## config.mk

```make
export PLATFORM = asap7
export DESIGN_NAME = reorder_buffer
export DESIGN_NICKNAME = d
export VERILOG_FILES = /design/src/rtl/reorder_buffer.sv
export SDC_FILE = /design/constraint.sdc
export NUM_CORES = 1
export LEC_CHECK = 0
export BUFFER_PORTS_ARGS = -buffer_cell BUFx4_ASAP7_75t_R
export CAP_MARGIN = 10
export CORE_MARGIN = 1.2
export CORE_UTILIZATION = 40
export CORNER = BC
export DETAILED_ROUTE_END_ITERATION = 7
export HOLD_SLACK_MARGIN = 8.0
export PLACE_DENSITY_LB_ADDON = 0.15
export SKIP_LAST_GASP = 1
export SLEW_MARGIN = 10
export SYNTH_ARGS = -nofsm -noshare
export SYNTH_HDL_FRONTEND = slang
export SYNTH_SLANG_ARGS = --single-unit
```

## constraint.sdc

```tcl
# times in ps, capacitances in fF
create_clock -name clk -period 240 [get_ports clk]
set_input_delay 36 -clock clk [delete_from_list [all_inputs] [get_ports clk]]
set_output_delay 36 -clock clk [all_outputs]
set_load 10 [all_outputs]
```

## src/rtl/reorder_buffer.sv

```systemverilog
// In-order retirement buffer: entries dispatch at the tail, complete out of order
// via the CDB, retire from the head, and unwind tail-first on a flush.
module reorder_buffer #(
   parameter int ROB_DEPTH = 8,
   parameter int PREG_W    = 5,
   localparam int TAG_W    = $clog2(ROB_DEPTH)
) (
   input  logic              clk,
   input  logic              reset,
   input  logic              dispatch_valid,
   input  logic              dispatch_has_dest,
   input  logic [4:0]        dispatch_arch_dest,
   input  logic [PREG_W-1:0] dispatch_phys_dest,
   input  logic [PREG_W-1:0] dispatch_dest_old,
   output logic              dispatch_ready,
   output logic [TAG_W-1:0]  dispatch_tag,
   input  logic              cdb_valid,
   input  logic [TAG_W-1:0]  cdb_tag,
   input  logic              flush,
   output logic              retire_valid,
   output logic [4:0]        retire_arch_dest,
   output logic [PREG_W-1:0] retire_phys_dest,
   output logic              commit_flag,
   output logic [PREG_W-1:0] commit_phys_reg,
   output logic              squashing
);

   // Handshake: a dispatch is accepted on a rising edge only when dispatch_valid
   // and dispatch_ready are both high; dispatch_ready never depends on dispatch_valid.

   typedef enum logic {RUN = 1'b0, SQUASH = 1'b1} state_t;

   localparam logic [TAG_W:0] FULL = (TAG_W+1)'(ROB_DEPTH);
   localparam logic [TAG_W:0] ONE  = (TAG_W+1)'(1);

   state_t state, state_nxt;

   logic [TAG_W-1:0]  head, tail, tail_dec;
   logic [TAG_W:0]    count;
   logic [ROB_DEPTH-1:0] ent_valid, ent_done, ent_has_dest;
   logic [4:0]        ent_arch [ROB_DEPTH];
   logic [PREG_W-1:0] ent_phys [ROB_DEPTH];
   logic [PREG_W-1:0] ent_old  [ROB_DEPTH];

   logic run_ok, do_dispatch, do_retire, do_cdb, do_squash;

   // A flush edge in RUN drops every other request, even with an empty buffer.
   assign run_ok      = (state == RUN) && !flush;
   assign do_dispatch = run_ok && dispatch_valid && dispatch_ready;
   assign do_retire   = run_ok && (count != '0) && ent_valid[head] && ent_done[head];
   assign do_cdb      = run_ok && cdb_valid && ent_valid[cdb_tag];
   assign do_squash   = (state == SQUASH);
   assign tail_dec    = tail - TAG_W'(1);
   assign dispatch_tag = tail;

   always_ff @(posedge clk or negedge reset) begin
      if (!reset) state <= RUN;
      else        state <= state_nxt;
   end

   always_comb begin
      state_nxt = state;
      case (state)
         RUN:     if (flush && (count != '0)) state_nxt = SQUASH;
         SQUASH:  if (count == ONE) state_nxt = RUN;
         default: state_nxt = RUN;
      endcase
   end

   always_comb begin
      squashing      = (state == SQUASH);
      dispatch_ready = (state == RUN) && (count < FULL);
   end

   always_ff @(posedge clk or negedge reset) begin
      if (!reset) begin
         head             <= '0;
         tail             <= '0;
         count            <= '0;
         ent_valid        <= '0;
         ent_done         <= '0;
         ent_has_dest     <= '0;
         for (int i = 0; i < ROB_DEPTH; i++) begin
            ent_arch[i] <= '0;
            ent_phys[i] <= '0;
            ent_old[i]  <= '0;
         end
         retire_valid     <= 1'b0;
         retire_arch_dest <= '0;
         retire_phys_dest <= '0;
         commit_flag      <= 1'b0;
         commit_phys_reg  <= '0;
      end else begin
         retire_valid <= 1'b0;
         commit_flag  <= 1'b0;
         if (do_squash) begin
            // Youngest first: hand the speculative allocation back to the free list.
            tail                <= tail_dec;
            count               <= count - ONE;
            ent_valid[tail_dec] <= 1'b0;
            ent_done[tail_dec]  <= 1'b0;
            commit_flag         <= ent_has_dest[tail_dec];
            commit_phys_reg     <= ent_phys[tail_dec];
         end else begin
            if (do_cdb) ent_done[cdb_tag] <= 1'b1;
            if (do_dispatch) begin
               ent_valid[tail]    <= 1'b1;
               ent_done[tail]     <= 1'b0;
               ent_has_dest[tail] <= dispatch_has_dest;
               ent_arch[tail]     <= dispatch_arch_dest;
               ent_phys[tail]     <= dispatch_phys_dest;
               ent_old[tail]      <= dispatch_dest_old;
               tail               <= tail + TAG_W'(1);
            end
            if (do_retire) begin
               ent_valid[head]  <= 1'b0;
               ent_done[head]   <= 1'b0;
               head             <= head + TAG_W'(1);
               retire_valid     <= 1'b1;
               retire_arch_dest <= ent_arch[head];
               retire_phys_dest <= ent_phys[head];
               commit_flag      <= ent_has_dest[head];
               commit_phys_reg  <= ent_old[head];
            end
            case ({do_dispatch, do_retire})
               2'b10:   count <= count + ONE;
               2'b01:   count <= count - ONE;
               default: count <= count;
            endcase
         end
      end
   end

endmodule

```

==> metrics, run 1 <==
cell count of the worst reg-to-reg path=8; R2R Setup Slk=5 ps; Worst R2R End=retire_arch_dest[3]; row count=68; Async S/R FF share, synth=1.00; Slew @ Worst Pin=144 ps; Mapped Cells=1,038; Crit. End Element=flop; CTS Root Cell=BUFx4; fin crit share=0.979; unrepaired setup endpoints after global routing=true; CTS Buf Count=17; Worst-path clk slew=18 ps; Worst Path Required=290 ps; Mean Syn Cell Area=0.136 µm²; dpl cells=1,379; Setup crit end=retire_arch_dest[3]; CTS tree=done; cell leakage power=0.0954 µW; crit path DAT=285 ps; Ys Warns=1; Hold Fails Final Rpt=0; crit path from=head[0]; total number of vias=10,715; global-route wire length before repair=5450 µm; Crit Path Max Fanout=8; top cell type's share of synthesized area=0.463; ant diodes=0; # setup viols final=0; Max Cap Viol=0; status=finished clean; post-placement cell area=158 µm²; top-count cell post-synth=DFFASRHQNx1; Post-synth top cells=DFFASRHQNx1 (172), AO21x1 (145), INVx1 (112), NAND2x1 (102), OA211x2 (85); via/cell ratio=7.36; fin crit period=235 ps; DP Wirelength=2420 µm; initial drt markers=251; die footprint=448 µm²; Die W=21.2 µm; Synth Flop Type=DFFASRHQNx1; PortBufs=45; Pwr Density=28,700 nW/µm²; antenna viol nets, final=0; Layout area overhead=18.3%; fin. max-slew vios=0; # IOs=46; worst r2r src=head[0]; drc violations=0; Sink Count=172; number of synthesized register bits=172; critical path class=flop to flop; largest area contributor in the netlist=DFFASRHQNx1; Synth area leaders=DFFASRHQNx1 (46%), AO21x1 (9.0%), OA211x2 (7.0%); CTS H-tree lvls=4; share of cells above drive strength 1=0.315; Pre-antenna DRT Iters=4; Core ar.=343 µm²; Largest regs=ent_arch (40), ent_old (40), ent_phys (40); worst hold path class=input port to flop; Initial Utilization=0.411; gr usage total=0.0976; nets=1,330; Fmax=4.25 GHz; # fillers=1,873; Routed wire per std cell=2.50 µm; Finished Core Util=0.486; Max IR drop VDD=8.26 mV; Final Non-Filler Cells=1,455; GP Congestion=0.558; sequential share of the synthesized area=0.463; die extent in y=21.2 µm; Worst-Skew Late Latency=66 ps; Post-Syn Area=141 µm²; Yosys cell types=34; startpoint types=flop; Setup Skew=5.67 ps; final non-filler cell area=167 µm²; remaining global-route overflow=0; Max-Slew Margin vs Limit=0.549; Total Wirelength=3640 µm; largest net degree at the start of global routing=56; number of global-route vias before repair=9,192; Bufs on Longest Clock Path=2
[layout by cell type (no fill, tap or decap), types with 17 or more instances in the layout]
cell type	count
AND2x2	56
AND3x1	37
AO21x1	145
BUFx2	40
BUFx3	56
BUFx4	47
BUFx6f	17
DFFASRHQNx1	172
INVx1	111
NAND2x1	102
NOR2x1	70
OA211x2	85
OA21x2	47
OR3x1	47
TIEHIx1	172
[area by class of cell]
class                      instances  area, µm²  area share
sequential                       172       65.2       0.391
multi-input combinational        671       64.6       0.388
timing repair buffer             157       15.1      0.0904
tie                              172       7.52      0.0451
inverter                         115       5.13      0.0308
clock buffer                      25       4.53      0.0272
tap                              136       3.97      0.0238
clock inverter                     7      0.642     0.00385
[critical path: stages (launching register included)]
cell         delay [ps]
DFFASRHQNx1          55
OR3x1                25
OA211x2              25
OR4x1                36
AND2x4               22
INVx5                 8
BUFx6f               15
AND3x1               19
AO21x1               12
[per-stage QoR]
stage                     setup slack (ps)  power, µW  hold slack (ps)  setup TNS (ps)
after floorplan                       3.94       3440             19.1               0
after global placement                1.92       3780             38.5               0
after detailed placement             -3.52       3790             38.9           -24.2
after CTS                           -0.346       4770             9.51          -0.346
after global routing                -0.616       4930             8.77           -1.89
final                                 4.94       4780             11.9               0
[what timing repair did]
item                                   CTS  global route
pin swaps                                2             8
endpoints found under the hold margin  166             0
setup buffers                            2             6
hold buffers                            36             0
gates resized for setup                  3             5
setup endpoints to repair               13            16
[metal layers]
metal	vias up	wire [µm]	part of all wire	GRT usage
M2	6147	1530	0.42	0.252
M4	47	375	0.10	0.0280
M6	0	0	0	0
M3	665	1690	0.46	0.183
M5	0	44	0.012	0.0164
M7	-	0	0	0
M1	3856	-	-	-
[power by group]
part / total (µW) / leakage (µW) / internal [µW] / switching (µW)
sequential: 1740 / 0.0198 / 1480 / 268
clock: 963 / 0.00471 / 535 / 427
combinational: 2070 / 0.0709 / 1090 / 985
[cell families after synthesis]
family                    after synthesis  share of synthesized area
buffers and inverters                 194                     0.0791
and+or+nand+nor                       350                      0.219
DFF                                   172                      0.463
xor gates and xnor gates                9                     0.0102
AOI/OAI and AO/OA                     312                      0.228
other                                   1                   0.000310
[how the worst min path moves through the flow]
stage                                from            endpoint  cells past startpoint
global route         dispatch_dest_old[2]         ent_old[32]                      4
global placement       commit_phys_reg[1]  commit_phys_reg[1]                      1
finish              dispatch_phys_dest[1]         ent_phys[1]                      4
floorplan                           reset         commit_flag                      0
CTS                 dispatch_phys_dest[2]        ent_phys[32]                      4
detailed placement     commit_phys_reg[1]  commit_phys_reg[1]                      1
(Power assumes the default switching activity.)
==> run 2: changes to the inputs <==
Settings changed: PLACE_DENSITY from default to 0.66, PLACE_DENSITY_LB_ADDON 0.15 to default.
==> run 2 against run 1 <==
Sequential share of layout area shrank 0.34 points. Routed wire length shrank 1.4%. Core utilization grew 0.43 points. Sequential power is essentially flat. Die area is the same. Flip-flop and latch count is the same. Clock-buffer cell count shrank 6. Via count grew 2.5%. Total power grew 0.24%. The run now ends with negative setup slack unresolved. First-iteration DRC count grew 75%.
==> metrics, run 2 (synthesis results as in run 1) <==
global-route wire length before repair=5390 µm (was 5450 µm); antenna viol nets, final=0 (unchanged); gr usage total=0.0953 (was 0.0976); Hold Startpoint=flush (was dispatch_phys_dest[1]); die extent in y=21.2 µm (unchanged); Slew @ Worst Pin=122 ps (was 144 ps); # IOs=46 (unchanged); commonest non-fill, non-tap cells in the layout=DFFASRHQNx1 (172), TIEHIx1 (172), AO21x1 (145) (unchanged); die footprint=448 µm² (unchanged); Gate power share=0.437 (was 0.434); P_sw=1730 µW (was 1680 µW); Pre-antenna DRT Iters=4 (unchanged); Max IR drop VDD=7.34 mV (was 8.26 mV); Fmax=4.07 GHz (was 4.25 GHz); status=finished, violations left (was finished clean); # setup viols final=13 (was 0); Clk network pwr share=0.200 (was 0.201); CTS H-tree lvls=4 (unchanged); drc violations=0 (unchanged); fin crit share=1.02 (was 0.979); critical path class=flop to flop (unchanged); share of cells above drive strength 1=0.320 (was 0.315); startpoint types=flop (unchanged); GP Congestion=0.569 (was 0.558); Routed wire per std cell=2.45 µm (was 2.50 µm); initial drt markers=440 (was 251); Worst-Skew Late Latency=65 ps (was 66 ps); worst hold path class=input port to flop (unchanged); sequential share of power=0.363 (was 0.365); unrepaired setup endpoints after global routing=true (unchanged); Sw Ratio=0.362 (was 0.352); CTS Root Cell=BUFx4 (unchanged); cell leakage power=0.0963 µW (was 0.0954 µW); row count=68 (unchanged); Setup Skew=5.19 ps (was 5.67 ps); fin. max-slew vios=0 (unchanged); Hold Fails Final Rpt=0 (unchanged); Worst Path Required=289 ps (was 290 ps); remaining global-route overflow=0 (unchanged); ant diodes=0 (unchanged); total number of vias=10,979 (was 10,715); hold-critical path depth=4 (unchanged); Bufs on Longest Clock Path=2 (unchanged); Worst R2R End=retire_arch_dest[1] (was retire_arch_dest[3]); fin crit period=246 ps (was 235 ps); worst r2r src=head[0] (unchanged); failing checks=negative setup slack; Crit Path Max Fanout=9 (was 8); Layout area overhead=19.3% (was 18.3%); DP Wirelength=2370 µm (was 2420 µm); largest net degree at the start of global routing=42 (was 56); Initial Utilization=0.411 (unchanged); Crit. End Element=flop (unchanged); Max-Slew Margin vs Limit=0.620 (was 0.549); via/cell ratio=7.51 (was 7.36); Endpoint, Worst Hold=squashing (was ent_phys[1]); Finished Core Util=0.490 (was 0.486); setup ws final=-5.59 ps (was 4.94 ps); number of global-route vias before repair=9,420 (was 9,192); Largest regs=ent_arch (40), ent_old (40), ent_phys (40) (unchanged); Pint=3060 µW (was 3100 µW); Total Wirelength=3580 µm (was 3640 µm); PortBufs=45 (unchanged); nets=1,337 (was 1,330); cell count of the worst reg-to-reg path=8 (unchanged); Worst-path clk slew=16 ps (was 18 ps); Sink Count=172 (unchanged); crit path DAT=294 ps (was 285 ps); Core ar.=343 µm² (unchanged); Pwr Density=28,500 nW/µm² (was 28,700 nW/µm²); Max Cap Viol=0 (unchanged); pre-CTS setup slack=-3.14 ps (was -3.52 ps); R2R Setup Slk=-6 ps (was 5 ps); Die W=21.2 µm (unchanged); CTS tree=done (unchanged); CTS Buf Count=17 (unchanged)
==> run 2: cell types whose count changed in the layout (fill, tap and decap cells not counted), sizes merged <==
cell     delta
BUF         +1
CKINVDC     +4
INV         +2
==> run 2: per-stage QoR <==
step,setup TNS (ps),cell area [µm²],total power (µW),std cells,hold WS (ps)
after floorplan,0,148,3440,1209,19.1
after global placement,0,159,3770,1385,38.4
after detailed placement,-13.9,159,3780,1385,38.3
after CTS,-22.9,168,4760,1457,9.65
after global routing,-96.0,168,4920,1462,9.07
final,-38.0,168,4790,1462,12.0
==> run 2: cell type report <==
cell class	count	area, µm²
clock buffer	19	3.83
clock inverter	13	2.08
fill	1815	175
inverter	115	5.12
multi-input combinational	671	64.6
sequential	172	65.2
tap	136	3.97
tie	172	7.52
timing repair buffer	164	15.9
==> run 2: worst max-delay path: stages (launching register included) <==
cell and delay (ps):
DFFASRHQNx1 59, OR3x1 26, OA211x2 25, OR4x1 34
AND2x2 23, INVx4 14, BUFx6f 17, AND3x1 17
AO21x1 12
==> run 2: what timing repair did <==
item	CTS	global route
setup buffers	3	4
endpoints found under the setup margin	12	28
hold buffers	37	1
hold endpoints to repair	175	2
gates resized for setup	1	4
pin swaps	4	1
==> run 2: worst max-delay path by stage <==
stage,depth (start not counted),end,slack [ps],startpoint
finish,8,retire_arch_dest[1],-6,head[0]
floorplan,8,count[1],4,head[0]
detailed placement,8,retire_arch_dest[1],-3,head[0]
global placement,7,count[1],0.7,head[0]
global route,8,retire_arch_dest[1],-9,head[0]
CTS,7,count[1],-4,head[0]
==> run 2: power by group through the flow <==
| stage | registers (µW) | logic, µW | clock network [µW] |
|---|---|---|---|
| global placement | 1770 | 2000 | 0 |
| detailed placement | 1770 | 2010 | 0 |
| finish | 1740 | 2090 | 957 |
| CTS | 1740 | 2060 | 958 |
| floorplan | 1740 | 1700 | 0 |
| global route | 1760 | 2170 | 992 |
==> run 2: per-layer routing <==
metal / up-vias / global-route usage / wire length, µm
M6: 0 / 0 / 0
M1: 3870 / - / -
M5: 0 / 0.0169 / 60
M3: 817 / 0.186 / 1720
M2: 6232 / 0.239 / 1360
M7: - / 0 / 0
M4: 60 / 0.0228 / 450
==> run 3: changes to the inputs <==
--- a/config.mk
+++ b/config.mk
@@ -13,4 +13,5 @@
 export DETAILED_ROUTE_END_ITERATION = 7
 export HOLD_SLACK_MARGIN = 8.0
+export MAX_ROUTING_LAYER = M5
 export PLACE_DENSITY = 0.66
 export SKIP_LAST_GASP = 1
==> constraint.sdc (replaced) <==
# times in ps, capacitances in fF
create_clock -name clk -period 240 [get_ports clk]
set_input_delay 48 -clock clk [delete_from_list [all_inputs] [get_ports clk]]
set_output_delay 48 -clock clk [all_outputs]
set_load 10 [all_outputs]
==> run 3 against run 2 <==
The run still ends with negative setup slack unresolved. Clock-buffer cell count increased by 2. Cell area decreased by 0.86%. Non-clock buffer count is 11 lower. Flip-flop and latch count did not move. Core utilization shrank 0.42 points. Clock skew is 0.55 ps lower. Cell count down 0.75%. Critical path type unchanged. Critical path depth is the same. First-iteration DRC count shrank 42%. Sequential power about the same.
==> metrics, run 3 (synthesis results as in run 1) <==
# fillers=1,811 (was 1,815); PortBufs=45 (unchanged); CTS tree=done (unchanged); startpoint types=flop (unchanged); largest net degree at the start of global routing=36 (was 42); nets=1,326 (was 1,337); WHS=16.7 ps (was 12.0 ps); die extent in y=21.2 µm (unchanged); antenna viol nets, final=0 (unchanged); commonest non-fill, non-tap cells in the layout=DFFASRHQNx1 (172), TIEHIx1 (172), AO21x1 (145) (unchanged); Total Wirelength=3440 µm (was 3580 µm); Critical Path Stages=8 (unchanged); ant diodes=0 (unchanged); # setup viols final=1 (was 13); Worst-path clk slew=14 ps (was 16 ps); M2 GRT Util=0.225 (was 0.239); Sink Count=172 (unchanged); # IOs=46 (unchanged); number of global-route vias before repair=9,243 (was 9,420); Max IR drop VDD=7.70 mV (was 7.34 mV); CTS Buf Count=17 (unchanged); Max Cap Viol=0 (unchanged); status=finished, violations left (unchanged); fin. max-slew vios=0 (unchanged); Fmax=4.14 GHz (was 4.07 GHz); Max-Slew Margin vs Limit=0.718 (was 0.620); Bufs on Longest Clock Path=2 (unchanged); cell leakage power=0.0964 µW (was 0.0963 µW); grt peak-use layer=M2 (unchanged); dpl cells=1,389 (was 1,385); Setup Skew=4.64 ps (was 5.19 ps); Final Non-Filler Cells=1,451 (was 1,462); CTS Root Cell=BUFx4 (unchanged); post-placement cell area=159 µm² (about the same); Worst Path Required=292 ps (was 289 ps); Crit Path Max Fanout=6 (was 9); Bufs and invs on worst path=3 (was 2); Core ar.=343 µm² (unchanged); final non-filler cell area=167 µm² (was 168 µm²); initial drt markers=257 (was 440); via/cell ratio=7.38 (was 7.51); grt M4 use=0.0217 (was 0.0228); fin crit period=242 ps (was 246 ps); setup ws final=-1.67 ps (was -5.59 ps); GP Congestion=0.618 (was 0.569); total number of vias=10,707 (was 10,979); failing checks=negative setup slack (unchanged); critical path class=flop to flop (unchanged); R2R Setup Slk=-2 ps (was -6 ps); unrepaired setup endpoints after global routing=true (unchanged); Routed wire per std cell=2.37 µm (was 2.45 µm); Pwr Density=28,600 nW/µm² (was 28,500 nW/µm²); cell count of the worst reg-to-reg path=8 (unchanged); worst hold path class=input port to asynchronous set/reset pin (was input port to flop); global-route wire length before repair=5200 µm (was 5390 µm); Die W=21.2 µm (unchanged); Initial Utilization=0.411 (unchanged); CP max-delay cell=DFFASRHQNx1 (unchanged); gr usage total=0.120 (was 0.0953); Hold Fails Final Rpt=0 (unchanged); most frequent CP cell=BUFx3; pre-CTS setup slack=-2.66 ps (was -3.14 ps); CP peak stage delay=54 ps (was 59 ps); share of cells above drive strength 1=0.314 (was 0.320); DP Wirelength=2390 µm (was 2370 µm); die footprint=448 µm² (unchanged); remaining global-route overflow=0 (unchanged); Layout area overhead=18.3% (was 19.3%); fin crit share=1.01 (was 1.02); delay-heaviest family, CP=compound AO/OA/AOI/OAI gates (was simple AND/OR/NAND/NOR gates); crit path DAT=293 ps (was 294 ps); M3 Usage GRT=0.184 (was 0.186); CTS H-tree lvls=4 (unchanged); Slew @ Worst Pin=90.4 ps (was 122 ps); Pre-antenna DRT Iters=4 (unchanged); Crit. End Element=flop (unchanged); drc violations=0 (unchanged); Worst-Skew Late Latency=65 ps (about the same); row count=68 (unchanged); worst path cell trace=BUFx3 -> INVx3 -> OA211x2 -> OR4x1 -> BUFx3 -> AO33x2 -> OA22x2 -> XOR2x2 (was OR3x1 -> OA211x2 -> OR4x1 -> AND2x2 -> INVx4 -> BUFx6f -> AND3x1 -> AO21x1); Largest regs=ent_arch (40), ent_old (40), ent_phys (40) (unchanged)
-- run 3: changes by cell type in the layout (fill, tap and decap cells not counted), moves of 2 or more --
cell and delta:
BUFx2 -19, BUFx3 +10, CKINVDCx5p33 -3, INVx5 +3, BUFx6f -2, BUFx8 +2
INVx3 +2
-- run 3: per-layer routing --
layer / up-vias / wire length, µm
M5: 0 / 56
M3: 704 / 1680
M1: 3848 / -
M2: 6106 / 1310
M6: 0 / 0
M7: - / 0
M4: 49 / 382
-- run 3: final timing paths --
path                                       startpoint                 end
worst max-delay path                          head[0]            count[1]
worst min-delay path                            reset        ent_arch[39]
worst max register to register                head[0]            count[1]
worst min register to register     commit_phys_reg[1]  commit_phys_reg[1]
max in group asynchronous                       reset     dispatch_tag[1]
min in group clk                dispatch_phys_dest[0]        ent_phys[35]
-- run 3: layout make-up --
class / count / area (µm²) / share of cell area
Timing Repair Buffer: 153 / 15.1 / 0.0904
Sequential cell: 172 / 65.2 / 0.391
Clock buffer: 21 / 4.18 / 0.0251
Inverter: 115 / 5.18 / 0.0310
Tap cell: 136 / 3.97 / 0.0238
Multi-Input combinational cell: 671 / 64.6 / 0.388
Tie cell: 172 / 7.52 / 0.0451
Clock inverter: 11 / 0.977 / 0.00586
-- run 3: worst min-delay path, cell delays in order --
cell	delay, ps
BUFx2	10
BUFx2	11
BUFx4	29
-- run 3: per-stage QoR --
step / setup TNS, ps / power [µW] / util
floorplan: 0 / 3440 / -
global placement: -0.134 / 3770 / 0.464
detailed placement: -12.7 / 3780 / 0.464
CTS: -0.487 / 4750 / 0.484
global route: -12.6 / 4910 / 0.486
finish: -1.67 / 4770 / 0.486
-- run 3: what timing repair did --
item                                    4_1_cts  5_1_grt
endpoints found under the setup margin       14       15
gates resized for setup                       4        6
setup buffers                                 5        6
endpoints found under the hold margin       119        0
pin swaps                                     3        8
hold buffers                                 19        0
cloned                                        0        0
-- run 3: where the power goes --
group / leakage (µW) / switching (µW) / internal (µW)
registers: 0.0198 / 262 / 1480
logic: 0.0718 / 992 / 1090
clock network: 0.00470 / 441 / 515
